`src/rtl/frac_div_pkg.sv`:
```
// rtl/frac_div_pkg.sv - shared state codes and helpers for the frac_div stage
// Purpose : state encodings visible on state_o (shared with the square and
//           root stages), the internal FSM enum and a counter-width helper.
// Ports   : none (package).
package frac_div_pkg;

   // Width of the state_o bus used by every stage of the chain.
   localparam int STATE_W = 3;

   localparam logic [STATE_W-1:0] ST_IDLE = 3'd0;
   localparam logic [STATE_W-1:0] ST_WORK = 3'd1;
   localparam logic [STATE_W-1:0] ST_DONE = 3'd2;
   localparam logic [STATE_W-1:0] ST_DIV0 = 3'd3;

   // FSM_ROUND is internal only; it is reported as ST_WORK on state_o.
   typedef enum logic [STATE_W-1:0] {
      FSM_IDLE  = ST_IDLE,
      FSM_WORK  = ST_WORK,
      FSM_DONE  = ST_DONE,
      FSM_DIV0  = ST_DIV0,
      FSM_ROUND = 3'd4
   } fsm_e;

   // Bits needed to count down from n-1 to 0.
   function automatic int cnt_width(input int n);
      return (n > 1) ? $clog2(n) : 1;
   endfunction

endpackage

```
`src/rtl/frac_div_if.sv`:
```
// rtl/frac_div_if.sv - start/state handshake and operand bus of the frac_div stage
// Purpose : groups the handshake and data signals of the divider.
// Signals : start_i (level start), num_bi/den_bi (operands),
//           state_o (IDLE/WORK/DONE/DIV0), q_bo (Q.FRAC quotient), r_bo (remainder).
// Modports: master drives start/operands, slave (the divider) drives results.
interface frac_div_if #(
   parameter int WIDTH = 32,
   parameter int FRAC  = 8
) ();
   import frac_div_pkg::*;

   logic                  start_i;
   logic [WIDTH-1:0]      num_bi;
   logic [WIDTH-1:0]      den_bi;
   logic [STATE_W-1:0]    state_o;
   logic [WIDTH+FRAC-1:0] q_bo;
   logic [WIDTH-1:0]      r_bo;

   modport master (
      output start_i, num_bi, den_bi,
      input  state_o, q_bo, r_bo
   );

   modport slave (
      input  start_i, num_bi, den_bi,
      output state_o, q_bo, r_bo
   );

endinterface

```
`src/rtl/frac_div_step.sv`:
```
// rtl/frac_div_step.sv - one combinational restoring-division step
// Purpose : shifts one dividend bit into the partial remainder and subtracts
//           the denominator when it fits.
// Ports   : rem_i (partial remainder, always < den_i), bit_i (next dividend
//           bit), den_i (denominator), rem_o (new remainder), q_o (quotient bit).
module frac_div_step #(
   parameter int WIDTH = 32
) (
   input  logic [WIDTH-1:0] rem_i,
   input  logic             bit_i,
   input  logic [WIDTH-1:0] den_i,
   output logic [WIDTH-1:0] rem_o,
   output logic             q_o
);

   // One extra bit holds the carry out of the shift.
   logic [WIDTH:0] trial;

   assign trial = {rem_i, bit_i};
   assign q_o   = (trial >= {1'b0, den_i});

   // When the subtraction happens the result is < den_i, so the low WIDTH
   // bits of the modular difference are exact.
   assign rem_o = q_o ? (trial[WIDTH-1:0] - den_i) : trial[WIDTH-1:0];

endmodule

```
`src/rtl/frac_div.sv`:
```
// rtl/frac_div.sv - iterative restoring divider producing (num << FRAC) / den
// Purpose : Q(WIDTH).(FRAC) ratio, one quotient bit per clock, start/state
//           handshake shared with the square and root stages.
// Ports   : clk_i (rising edge), rst_i (async, active-low),
//           bus (frac_div_if.slave: start_i, num_bi, den_bi -> state_o, q_bo, r_bo).
// Config  : FRAC_DIV_ROUND_EN adds a round-half-up cycle before DONE
//           (latency WIDTH+FRAC+1); undefined gives truncation, latency WIDTH+FRAC.
module frac_div
   import frac_div_pkg::*;
#(
   parameter int WIDTH = 32,
   parameter int FRAC  = 8
) (
   input  logic clk_i,
   input  logic rst_i,
   frac_div_if.slave bus
);

   localparam int N     = WIDTH + FRAC;
   localparam int CNT_W = cnt_width(N);
   localparam logic [CNT_W-1:0] CNT_LAST = CNT_W'(N - 1);

   fsm_e             state_q, state_d;
   logic [CNT_W-1:0] cnt_q, cnt_d;
   logic [N-1:0]     dvd_q, dvd_d;   // dividend, consumed MSB first
   logic [WIDTH-1:0] den_q, den_d;
   logic [WIDTH-1:0] rem_q, rem_d;
   logic [N-1:0]     q_q, q_d;

   logic [WIDTH-1:0] step_rem;
   logic             step_bit;

   frac_div_step #(
      .WIDTH (WIDTH)
   ) u_step (
      .rem_i (rem_q),
      .bit_i (dvd_q[N-1]),
      .den_i (den_q),
      .rem_o (step_rem),
      .q_o   (step_bit)
   );

`ifdef FRAC_DIV_ROUND_EN
   // Round half up on the final remainder; an all-ones quotient saturates.
   logic round_up;
   assign round_up = ({rem_q, 1'b0} >= {1'b0, den_q}) && !(&q_q);
`endif

   always_comb begin
      state_d = state_q;
      cnt_d   = cnt_q;
      dvd_d   = dvd_q;
      den_d   = den_q;
      rem_d   = rem_q;
      q_d     = q_q;

      case (state_q)
         FSM_IDLE: begin
            if (bus.start_i) begin
               dvd_d = {bus.num_bi, {FRAC{1'b0}}};
               den_d = bus.den_bi;
               rem_d = '0;
               if (bus.den_bi == '0) begin
                  state_d = FSM_DIV0;
                  q_d     = '1;
                  cnt_d   = '0;
               end else begin
                  state_d = FSM_WORK;
                  q_d     = '0;
                  cnt_d   = CNT_LAST;
               end
            end
         end

         FSM_WORK: begin
            rem_d = step_rem;
            q_d   = {q_q[N-2:0], step_bit};
            dvd_d = {dvd_q[N-2:0], 1'b0};
            if (cnt_q == '0) begin
`ifdef FRAC_DIV_ROUND_EN
               state_d = FSM_ROUND;
`else
               state_d = FSM_DONE;
`endif
            end else begin
               cnt_d = cnt_q - CNT_W'(1);
            end
         end

`ifdef FRAC_DIV_ROUND_EN
         FSM_ROUND: begin
            if (round_up) begin
               q_d = q_q + N'(1);
            end
            state_d = FSM_DONE;
         end
`endif

         // Results are held; a fresh launch needs start_i low for one edge.
         FSM_DONE, FSM_DIV0: begin
            if (!bus.start_i) begin
               state_d = FSM_IDLE;
            end
         end

         default: begin
            state_d = FSM_IDLE;
         end
      endcase
   end

   always_ff @(posedge clk_i or negedge rst_i) begin
      if (!rst_i) begin
         state_q <= FSM_IDLE;
         cnt_q   <= '0;
         dvd_q   <= '0;
         den_q   <= '0;
         rem_q   <= '0;
         q_q     <= '0;
      end else begin
         state_q <= state_d;
         cnt_q   <= cnt_d;
         dvd_q   <= dvd_d;
         den_q   <= den_d;
         rem_q   <= rem_d;
         q_q     <= q_d;
      end
   end

   assign bus.state_o = (state_q == FSM_ROUND) ? ST_WORK : state_q;
   assign bus.q_bo    = q_q;
   assign bus.r_bo    = rem_q;

endmodule

```
`src/flat_wrapper.sv`:
```
// flat-port wrapper written by rule: the top's interface ports become plain ports
module frac_div_flat import frac_div_pkg::*;
#(
   parameter int WIDTH = 32,
   parameter int FRAC  = 8
)
  (clk_i, rst_i, bus_start_i, bus_num_bi, bus_den_bi, bus_state_o, bus_q_bo, bus_r_bo);
  frac_div_if #(.WIDTH(WIDTH), .FRAC(FRAC)) bus_i ();
  input  logic clk_i;
  input  logic rst_i;
  input wire logic [$bits(bus_i.start_i)-1:0] bus_start_i;
  input wire logic [$bits(bus_i.num_bi)-1:0] bus_num_bi;
  input wire logic [$bits(bus_i.den_bi)-1:0] bus_den_bi;
  output wire logic [$bits(bus_i.state_o)-1:0] bus_state_o;
  output wire logic [$bits(bus_i.q_bo)-1:0] bus_q_bo;
  output wire logic [$bits(bus_i.r_bo)-1:0] bus_r_bo;
  assign bus_i.start_i = bus_start_i;
  assign bus_i.num_bi = bus_num_bi;
  assign bus_i.den_bi = bus_den_bi;
  assign bus_state_o = bus_i.state_o;
  assign bus_q_bo = bus_i.q_bo;
  assign bus_r_bo = bus_i.r_bo;
  frac_div #(.WIDTH(WIDTH), .FRAC(FRAC)) u_core (.clk_i(clk_i), .rst_i(rst_i), .bus(bus_i));
endmodule
```
`config.mk`:
```
export PLATFORM = asap7
export DESIGN_NAME = frac_div_flat
export DESIGN_NICKNAME = d
export VERILOG_FILES = /design/src/rtl/frac_div_pkg.sv /design/src/rtl/frac_div_if.sv /design/src/rtl/frac_div_step.sv /design/src/rtl/frac_div.sv /design/src/flat_wrapper.sv
export SDC_FILE = /design/constraint.sdc
export NUM_CORES = 1
export LEC_CHECK = 0
export BUFFER_PORTS_ARGS = -buffer_cell BUFx2_ASAP7_75t_R
export CORE_MARGIN = 0.75
export CORE_UTILIZATION = 45
export CORNER = BC
export CTS_CLUSTER_SIZE = 16
export DETAILED_ROUTE_END_ITERATION = 6
export PLACE_DENSITY = 0.74
export SLEW_MARGIN = 20
export SYNTH_ARGS = -nofsm -noshare
export SYNTH_HDL_FRONTEND = slang
export SYNTH_HIERARCHICAL = 1
export SYNTH_MINIMUM_KEEP_SIZE = 0
export SYNTH_SLANG_ARGS = --single-unit
```
`constraint.sdc`:
```
# times in ps, capacitances in fF
create_clock -name clk_i -period 730 [get_ports clk_i]
set_input_delay 146 -clock clk_i [delete_from_list [all_inputs] [get_ports clk_i]]
set_output_delay 146 -clock clk_i [all_outputs]
set_load 1 [all_outputs]
```
### After elaboration in Yosys (flattened, before gate mapping)

Index checks and enable logic that the tools add are counted.

| storage, ports and cells | value |
|---|---|
| bits in registers | 153 |
| latch bits | 0 |
| memory bits (writable) | 0 |
| ROM bits | 0 |
| bits of input ports | 67 |
| output and inout port bits | 75 |
| memories | 0 |

| cells by class | value |
|---|---|
| $add $sub $neg | 2 |
| multipliers | 0 |
| div/mod/pow operators | 0 |
| magnitude comparators | 1 |
| eq/ne operators | 8 |
| shifts and indexed selects | 0 |
| mux-type cells | 18 |
| bitwise gates (word level) | 0 |
| reduce and logical (&&, ||, !) cells | 9 |

Operator list:

| kind | number |
|---|---|
| one-hot mux 40 bit (2 select lines) | 2 |
| two-way mux 40 bit | 3 |
| two-way mux 32 bit | 2 |
| one-hot mux 32 bit (2 select lines) | 1 |
| greater-or-equal comparator 33 x 32 -> 1 bit | 1 |
| zero test 32 bit | 1 |
| subtractor 32 bit | 1 |
| two-way mux 6 bit | 3 |
| two-way mux 3 bit | 4 |
| one-hot mux 6 bit (2 select lines) | 1 |
| one-hot mux 3 bit (3 select lines) | 1 |
| == test 3 x 2 -> 1 bit, second input constant | 2 |
| zero test 6 bit | 1 |
| inequality test 2 bit, second input constant | 3 |
| AND reduction 3 bit | 2 |
| subtractor 6 x 1 -> 6 bit, second input constant | 1 |
| AND reduction 2 bit | 2 |
| == test 3 x 1 -> 1 bit, second input constant | 1 |
| == test 3 bit, second input constant | 1 |
| zero test 3 bit | 1 |
| two-way mux 2 bit | 1 |
| inequality test 2 x 1 -> 1 bit, second input constant | 1 |
| nonzero test 2 bit | 1 |
| OR reduction 2 bit | 1 |

### Logic depth before layout (Yosys ltp)

Gate-level depths: netlist of the first run.

| depth | value |
|---|---|
| depth in word-level cells | 4 |
| depth in mapped cells | 14 |
| depth with buffers taken out | 13 |

### Modules after synthesis

The synthesis of the first run kept the hierarchy.

Modules (own cells, without submodules):

| module | instances | cells each | area an instance (sq um) | seq. area each (sq um) |
|---|---|---|---|---|
| frac_div | 1 | 633 | 99.027 | 54.588 |
| frac_div_step | 1 | 446 | 47.866 | 0.000 |

### Worst setup path after synthesis of the first run

No wires, ideal clock.

| path | value |
|---|---|
| path kind | register to register |
| start point | reg u_core.dvd_q[39] |
| end point | reg u_core.rem_q[28], in the netlist u_core/bus.r_bo[28] |
| library setup time | 15.0 ps |
| data arrival time | 293.2 ps |
| setup slack | 421.8 ps |
| stages on the path, launching flop included | 14 |
| buffers on the path | 0 |
| clock period less this slack | 308.2 ps |
| path through | DFFASRHQNx1 -> INVx1 -> INVx1 -> AND2x2 -> FAx1 -> MAJx2 -> OA211x2 -> AO211x2 -> AO221x1 -> OA211x2 -> OR3x1 -> AO21x1 -> XNOR2x2 -> AO32x1 |

| on the way | value |
|---|---|
| cells in the longest elaborated chain, start to end | 3 |
| elaborated cells between the ends (all ways) | 4 |
| classes of those cells | 1 x add/sub; 1 x order compare; 2 x mux |

RTL lines:

| item | line | text |
|---|---|---|
| start: declaration | frac_div.sv:25 | `logic [N-1:0] dvd_q, dvd_d;` |
| start signal: assignment | frac_div.sv:123 | `dvd_q <= dvd_d;` |
| subtractor 32 bit / greater-or-equal comparator 33 x 32 -> 1 bit (equally long branches) | frac_div_step.sv:24, frac_div_step.sv:20 |  |
| two-way mux 32 bit (*) | frac_div_step.sv:24 | `assign rem_o = q_o ? (trial[WIDTH-1:0] - den_i) : trial[WIDTH-1:0];` |
| via u_core.step_rem[28] | frac_div.sv:30 | `logic [WIDTH-1:0] step_rem;` |
| one-hot mux 32 bit (2 select lines) (*) | frac_div.sv:57 | `case (state_q)` |
| end signal: assignment | frac_div.sv:125 | `rem_q <= rem_d;` |
| end: declaration | frac_div.sv:27 | `logic [WIDTH-1:0] rem_q, rem_d;` |

The timed path passes the listed nets; every way through them passes the cells marked *.
A chain may end at the register's enable or synchronous reset.

### Worst setup path in the final report of the first run

| path | value |
|---|---|
| start point | reg u_core.state_q[1] |
| end point | reg u_core.cnt_q[1] |

| on the way | value |
|---|---|
| cells in the longest elaborated chain, start to end | 3 |
| elaborated cells between the ends (all ways) | 7 |
| classes of those cells | 3 x eq/ne; 1 x mux; 3 x reduce/logical |

RTL lines:

| item | line | text |
|---|---|---|
| start: declaration | frac_div.sv:23 | `fsm_e state_q, state_d;` |
| start signal: assignment | frac_div.sv:121 | `state_q <= state_d;` |
| == test 3 x 1 -> 1 bit / zero test 3 bit (equally long branches) | frac_div.sv:57 |  |
| inequality test 2 bit (no line) / nonzero test 2 bit (equally long branches) | -- |  |
| AND reduction 3 bit (no line) | -- |  |
| end signal: assignment | frac_div.sv:122 | `cnt_q <= cnt_d;` |
| end: declaration | frac_div.sv:24 | `logic [CNT_W-1:0] cnt_q, cnt_d;` |

Parallel ways exist; a longest one is shown, timed or not.

==> results_dict.tcl, run 1 <==
set metrics [dict create \
    m4_length_um 333 \
    r2r_start "u_core/state_q[1]" \
    reg2reg_depth 3 \
    postCtsSetupRepairBufs 0 \
    fin_skew_ps 10.2 \
    cts.hold.buffers_added 0 \
    drv_slew 0 \
    cpMaxStageDelayCell "NAND2x1" \
    clock.fmax_mhz 2390 \
    io_buffer_count 140 \
    setup_viol 0 \
    fp-row-count 66 \
    cts_resized 0 \
    hp-class "reg -> reg" \
    vias 10800 \
    switching_share 0.411 \
    drive_above_1_share 0.378 \
    syn_inst 1079 \
    regArea_um2 54.6 \
    num_antenna_cells 0 \
    fin_crit_sh 0.574 \
    synthFlopType "DFFASRHQNx1" \
    fin_tns_setup_ps 0 \
    final_common_cell "INVx1" \
    r2r_end "u_core/cnt_q[1]" \
    syn_area_um2 147 \
    whs_path_depth 1 \
    hold_path_startpoint "u_core/dvd_q[19]" \
    top_layer "M5" \
    initial_core_util 0.457 \
    grt_pass1_wl_um 4860 \
    synth.distinct_cells 43 \
    intPower_mw 1.65 \
    die_w_um 19.6 \
    hold_viol_final 0 \
    leakage_nw 90.2 \
    grt_pass1_vias 9741 \
    peakVddDrop_mv 3.91 \
    routed_wl_um 3030 \
    crit_path_max_fanout 54 \
    wirelength_m2_um 1150 \
    clockPowerShare 0.102 \
    final_cell_mix "160 x INVx1, 144 x DFFASRHQNx1, 144 x TIEHIx1" \
    place_area_um2 162 \
    grtUsageTotal 0.0968 \
    relSlewSlack 0.289 \
    end_kind "register" \
    htreeDepth 4 \
    whs_ps 35.8 \
    critPathRequiredTime_ps 776 \
    synth_area_per_cell_um2 0.136 \
    post_drt_via_cell_ratio 7.37 \
    drc 0 \
    cts_tree "done" \
    worstPathCellList "AND2x2, NAND2x1, OA211x2" \
    num_io_pins 142 \
    die_h_um 19.6 \
    clockBufferDepth 2 \
    cp-start-kind "register" \
    clk_pin_slew_ps 13 \
    path_buf_inv 0 \
    ys_async_sr_fraction 1.00 \
    min_to "u_core/dvd_q[20]" \
    max_cap_viol_count 0 \
    critPathMaxStageDelay_ps 131 \
    ys_ff_latch 144 \
    multi_input_area_um2 79.1 \
    cts_inserted_buffers 17 \
    cts.sinks 144 \
    cts_root_buffer "BUFx4" \
    worstSkewPairLatency_ps 68 \
    dp_hpwl_um 2160 \
    combPwrFrac 0.676 \
    critical_path_class "reg -> reg" \
    min_period_ps 419 \
    drtPass1Iterations 4 \
    worst_slew_pin_slew_ps 227 \
    die_area_um2 383 \
    rsz0062_at_grt "no" \
    cp_data_arrival_time_ps 465 \
    seq_area_frac_synth 0.372 \
    fillers 1712 \
    synth_warnings 34 \
    grt_overflow_total 0 \
    nNetsFinal 1388 \
    ant_nets 0 \
    power_density_mw_per_mm2 16800 \
    reg2reg_slack_ps 311 \
    p_sw_mw 1.15 \
    sequentialPowerShare 0.222 \
    fp.coreArea_um2 321 \
    grt_max_degree 145 \
    syn_to_final_growth_pct 13.6 \
    final_area_um2 167 \
    drt_iter0_drc 305 \
    gp_congestion 0.560 \
    path_delay_family "simple AND/OR/NAND/NOR gates" \
    wl_m3_um 1460 \
    wl_per_cell_um 2.07 \
    status "completed" \
]
## sequential cells by signal (all words and copies together) (netlist names)
signal           flops
u_core/bus.q_bo     40
u_core/bus.r_bo     32
u_core/den_q        32
u_core/dvd_q        32
u_core/cnt_q         6
u_core/state_q       2
## synthesized netlist by cell type, types with 2 or more instances
cell type	count	area, um2
AND2x2	100	8.75
AND3x1	29	2.54
AND4x1	19	1.94
AND5x1	4	0.467
AO211x2	2	0.467
AO21x1	77	6.74
AO221x1	16	2.33
AO222x2	2	0.350
AO31x2	4	0.933
AO32x1	37	4.32
AOI211x1	6	1.05
AOI21x1	38	4.43
AOI22x1	40	5.83
BUFx12f	4	1.05
BUFx2	47	3.43
BUFx3	14	1.22
BUFx6f	2	0.292
DFFASRHQNx1	144	54.6
INVx1	160	7.00
INVx2	2	0.117
MAJx2	28	3.67
NAND2x1	67	5.86
NOR2x1	7	0.612
NOR3x1	2	0.321
OA211x2	43	5.02
OA21x2	55	5.61
OAI21x1	8	0.933
OR2x2	12	1.05
OR3x1	11	0.962
OR4x1	5	0.510
OR5x1	8	0.933
XNOR2x1	2	0.350
XNOR2x2	73	11.7
XOR2x2	2	0.321
## area by class of cell
type	instances	share of cell area
tap	132	0.0231
timing repair buffer	146	0.0662
tie	145	0.0380
multi-input combinational	704	0.474
clock inverter	10	0.00559
sequential	144	0.327
clock buffer	20	0.0231
inverter	162	0.0426
## worst max-delay path by stage
stage | slack, ps | to | start | depth (start not counted)
5_1_grt | 298 | u_core/cnt_q[1] | u_core/state_q[1] | 3
3_3_place_gp | 308 | u_core/cnt_q[1] | bus_start_i | 4
6_report | 311 | u_core/cnt_q[1] | u_core/state_q[1] | 3
3_5_place_dp | 304 | u_core/cnt_q[1] | bus_start_i | 4
2_1_floorplan | 422 | u_core/bus.r_bo[28] | u_core/dvd_q[39] | 13
4_1_cts | 312 | bus_state_o[1] | u_core/state_q[1] | 2
## worst register-to-register path: stages, from the launching register on
cell	delay, ps
DFFASRHQNx1	124
AND2x2	94
NAND2x1	137
OA211x2	47
## power groups by stage
stage | sequential [mW] | clock [mW] | combinational, mW
global route | 0.632 | 0.297 | 1.98
floorplan | 0.600 | 0 | 1.70
global placement | 0.629 | 0 | 1.88
detailed placement | 0.629 | 0 | 1.89
finish | 0.624 | 0.285 | 1.90
CTS | 0.624 | 0.286 | 1.90
## through the flow
step                total power, mW  utilization  std cells  worst slack, ps
floorplan                      2.30            -       1222              422
global placement               2.51        0.503       1432              308
detailed placement             2.52        0.503       1432              304
CTS                            2.81        0.518       1462              312
global route                   2.91        0.519       1463              298
finish                         2.81        0.519       1463              311
## routing by layer
layer	global-route usage	up-vias
M3	0.189	681
M2	0.231	5965
M6	0	0
M5	0.0237	0
M4	0.0327	84
M7	0	-
M1	-	4050
## kinds of logic (layout without fill, tap and decap cells)
kind of cell    after synthesis  after routing  share of synthesized area
compound gates              333            333                      0.264
simple gates                265            265                      0.164
buf+inv                     229            338                     0.0892
flops                       144            144                      0.372
xor+xnor                     77             77                     0.0843
fa+ha+maj                    29             29                     0.0264
other cells                   2            145                   0.000596
Note: power is estimated with default switching activity, not from simulation.
==> run 2, diff against run 1 <==
==> constraint.sdc (replaced) <==
# times in ps, capacitances in fF
create_clock -name clk_i -period 390 [get_ports clk_i]
set_input_delay 78 -clock clk_i [delete_from_list [all_inputs] [get_ports clk_i]]
set_output_delay 78 -clock clk_i [all_outputs]
set_load 1 [all_outputs]
==> results_dict.tcl, run 2 (synthesis gave the netlist of run 1 again) <==
set metrics [dict create \
    fin_cells 1478 \
    cts_resized 0 \
    final_common_cell "INVx1" \
    crit_path_max_fanout 31 \
    cts.hold.buffers_added 0 \
    wl_per_cell_um 2.10 \
    postCtsSetupRepairBufs 0 \
    htreeDepth 4 \
    drtPass1Iterations 4 \
    initial_core_util 0.457 \
    setup_viol 0 \
    intPower_mw 3.12 \
    largest_register_ffs 40 \
    grt_pass1_wl_um 4970 \
    postLayoutSetupSlackWorst_ps 36.3 \
    num_io_pins 142 \
    syn_to_final_growth_pct 15.9 \
    dp_cells 1445 \
    fin_skew_ps 7.75 \
    rsz0062_at_grt "no" \
    hp-class "in -> async" \
    grtUsageTotal 0.0988 \
    cts_tree "done" \
    routed_wl_um 3110 \
    grt_pass1_vias 10000 \
    clk_pin_slew_ps 14 \
    p_sw_mw 2.21 \
    nNetsFinal 1401 \
    cts_root_buffer "BUFx4" \
    vias 10900 \
    drc 0 \
    die_w_um 19.6 \
    fp-row-count 66 \
    dp_slack_ps 45.7 \
    grt_overflow_total 0 \
    final_cell_mix "160 x INVx1, 144 x DFFASRHQNx1, 144 x TIEHIx1" \
    end_kind "register" \
    worstSkewPairLatency_ps 66 \
    io_buffer_count 140 \
    critical_path_class "reg -> reg" \
    wl_m3_um 1500 \
    ant_nets 0 \
    clockBufferDepth 2 \
    post_drt_via_cell_ratio 7.36 \
    switching_share 0.415 \
    cp-start-kind "register" \
    die_h_um 19.6 \
    status "completed" \
    peakVddDrop_mv 8.95 \
    fin_crit_sh 0.907 \
    critPathRequiredTime_ps 436 \
    clockPowerShare 0.108 \
    fin_tns_setup_ps 0 \
    drt_iter0_drc 362 \
    wirelength_m2_um 1170 \
    fillers 1654 \
    worst_slew_pin_slew_ps 136 \
    clock.fmax_mhz 2830 \
    cp_data_arrival_time_ps 400 \
    dp_hpwl_um 2260 \
    grt_max_degree 109 \
    m4_length_um 328 \
    num_antenna_cells 0 \
    drive_above_1_share 0.385 \
    reg2reg_depth 12 \
    cts_inserted_buffers 17 \
    min_period_ps 354 \
    gp_congestion 0.586 \
    combPwrFrac 0.677 \
    drv_slew 0 \
    hold_viol_final 0 \
    fp.coreArea_um2 321 \
    relSlewSlack 0.576 \
    die_area_um2 383 \
    sequentialPowerShare 0.215 \
    max_cap_viol_count 0 \
    cts.sinks 144 \
    leakage_nw 92.1 \
    power_density_mw_per_mm2 31300 \
]
-- run 2: worst max-delay path, stage by stage (launching register included) --
cell and delay (ps):
DFFASRHQNx1 39, INVx1 19, INVx1 20, AO221x1 25, AO222x2 32, AND2x2 18, OAI21x1 21, AO211x2 32
AOI21x1 12, INVx2 46, AND4x1 31, OR5x1 17, AO32x1 18
-- run 2: path summary, 6_finish.rpt --
check / from / slack, ps / to
worst max-delay path: u_core/bus.r_bo[1] / 36 / u_core/bus.r_bo[30]
worst min-delay path: rst_i / 25 / u_core/den_q[24]
worst max register to register: u_core/bus.r_bo[1] / 36 / u_core/bus.r_bo[30]
worst min register to register: u_core/dvd_q[36] / 35 / u_core/dvd_q[37]
max in group asynchronous: rst_i / 286 / u_core/dvd_q[30]
min in group clk_i: bus_num_bi[0] / 29 / u_core/dvd_q[8]
-- run 2: cell type report --
| class | count | area [um2] | share of cell area |
|---|---|---|---|
| inverters | 162 | 7.12 | 0.0418 |
| well taps | 132 | 3.85 | 0.0226 |
| clock buffers | 20 | 3.91 | 0.0229 |
| multi-input cells | 704 | 79.1 | 0.465 |
| flip-flops and latches | 144 | 54.6 | 0.321 |
| tie cells | 145 | 6.34 | 0.0372 |
| clock inverters | 12 | 3.00 | 0.0176 |
| repair buffers | 159 | 12.3 | 0.0725 |
-- run 2: metal layers --
layer,track usage,share of wire
M2,0.230,0.38
M3,0.194,0.48
M4,0.0335,0.11
M5,0.0273,0.034
M6,0,0
M7,0,0
-- run 2: metrics by stage --
step / hold slack, ps / util / area (um2) / power, mW
after floorplan: 37.2 / - / 153 / 4.31
after global placement: 38.4 / 0.507 / 163 / 4.71
after detailed placement: 38.2 / 0.507 / 163 / 4.74
after CTS: 27.4 / 0.529 / 170 / 5.32
after global routing: 24.1 / 0.530 / 170 / 5.52
final: 25.3 / 0.530 / 170 / 5.33
-- run 2: power by group through the flow --
stage / sequential [mW] / clock [mW] / combinational [mW]
after CTS: 1.15 / 0.578 / 3.59
after global placement: 1.16 / 0 / 3.56
after detailed placement: 1.16 / 0 / 3.58
after global routing: 1.16 / 0.596 / 3.76
after floorplan: 1.12 / 0 / 3.19
final: 1.15 / 0.574 / 3.61
==> run 3, diff against run 2 <==
==> constraint.sdc (replaced) <==
# times in ps, capacitances in fF
create_clock -name clk_i -period 385 [get_ports clk_i]
set_input_delay 77 -clock clk_i [delete_from_list [all_inputs] [get_ports clk_i]]
set_output_delay 77 -clock clk_i [all_outputs]
set_load 1 [all_outputs]
==> results_dict.tcl, run 3 (synthesis gave the netlist of run 1 again) <==
set metrics [dict create \
    cts_resized 0 \
    postCtsSetupRepairBufs 0 \
    worst_slew_pin_slew_ps 390 \
    setup_viol 0 \
    drv_slew 69 \
    critPathRequiredTime_ps 433 \
    clockBufferDepth 2 \
    clk_pin_slew_ps 13 \
    fp.coreArea_um2 321 \
    grt_overflow_total 0 \
    post_drt_via_cell_ratio 7.41 \
    m4_length_um 326 \
    grt_max_degree 107 \
    critPathMaxStageDelay_ps 46 \
    status "finished, violations left" \
    cp-start-kind "register" \
    hold_viol_final 0 \
    dp_hpwl_um 2270 \
    grt_pass1_vias 10100 \
    fp-row-count 66 \
    cts_tree "done" \
    gp_congestion 0.592 \
    power_density_mw_per_mm2 31900 \
    die_h_um 19.6 \
    critical_path_class "reg -> reg" \
    routed_wl_um 3140 \
    num_antenna_cells 0 \
    min_period_ps 352 \
    wl_per_cell_um 2.13 \
    hp-class "in -> async" \
    final_core_util 0.526 \
    clock.fmax_mhz 2840 \
    end_kind "register" \
    fin_tns_setup_ps 0 \
    vias 11000 \
    cts.sinks 144 \
    io_buffer_count 140 \
    worstPathCellList "INVx1, INVx1, AO221x1, AO222x2, AND2x2, OAI21x1, AO211x2, AOI21x1, INVx2, AND4x1, OR5x1, AO32x1" \
    die_w_um 19.6 \
    drive_above_1_share 0.384 \
    peakVddDrop_mv 8.32 \
    num_io_pins 142 \
    syn_to_final_growth_pct 15.2 \
    rsz0062_at_grt "no" \
    fin_crit_sh 0.915 \
    grtUsageTotal 0.101 \
    max_cap_viol_count 0 \
    fin_skew_ps 5.34 \
    cpMaxStageDelayCell "INVx2" \
    dp_slack_ps 39.4 \
    grt_pass1_wl_um 5030 \
    violations "max-slew violations" \
    whs_ps 23.3 \
    postLayoutSetupSlackWorst_ps 32.8 \
    wirelength_m2_um 1170 \
    crit_top_cell "INVx1" \
    die_area_um2 383 \
    drc 0 \
    path_delay_family "compound AO/OA/AOI/OAI gates" \
    top_layer "M5" \
    drtPass1Iterations 4 \
    initial_core_util 0.457 \
    total_power_mw 5.39 \
    final_cell_mix "160 x INVx1, 144 x DFFASRHQNx1, 144 x TIEHIx1" \
    cts_inserted_buffers 17 \
    cts_root_buffer "BUFx4" \
    final_common_cell "INVx1" \
    wl_m3_um 1560 \
    cp_data_arrival_time_ps 401 \
    cts.hold.buffers_added 0 \
    largest_register_ffs 40 \
    nNetsFinal 1400 \
    path_buf_inv 3 \
    relSlewSlack -0.220 \
    leakage_nw 91.5 \
    htreeDepth 4 \
    worstSkewPairLatency_ps 65 \
    crit_path_max_fanout 31 \
    ant_nets 0 \
    drt_iter0_drc 317 \
]
run 3: cell type report:
class / instances / area (um2)
Tap cell: 132 / 3.85
Timing Repair Buffer: 158 / 12.1
Fill cell: 1647 / 152
Clock buffer: 19 / 3.62
Multi-Input combinational cell: 704 / 79.1
Sequential cell: 144 / 54.6
Clock inverter: 13 / 2.46
Inverter: 162 / 7.12
Tie cell: 145 / 6.34
run 3: final timing paths:
path	from	endpoint	cells after the start	slack, ps
setup / recovery	u_core/bus.r_bo[1]	u_core/bus.r_bo[27]	12	33
hold / removal	rst_i	u_core/den_q[24]	2	23
setup reg to reg	u_core/bus.r_bo[1]	u_core/bus.r_bo[27]	12	33
hold reg to reg	u_core/dvd_q[17]	u_core/dvd_q[18]	1	35
max in group asynchronous	rst_i	u_core/bus.q_bo[34]	2	242
min in group clk_i	bus_num_bi[0]	u_core/dvd_q[8]	2	27
run 3: stage by stage:
| stage | instances | area [um2] |
|---|---|---|
| after detailed placement | 1445 | 163 |
| after global placement | 1445 | 163 |
| after floorplan | 1222 | 153 |
| after global routing | 1477 | 169 |
| final | 1477 | 169 |
| after CTS | 1477 | 169 |
run 3: per-layer routing:
layer	global-route usage	vias up
M7	0	-
M6	0	0
M5	0.0259	0
M4	0.0341	89
M3	0.202	691
M2	0.231	6095
M1	-	4076
run 3: power by group:
part	leakage [nW]	switching, mW	internal (mW)
Sequential	16.4	0.192	0.969
Combinational	70.6	1.78	1.89
Clock	4.54	0.274	0.289
Total	91.5	2.24	3.15
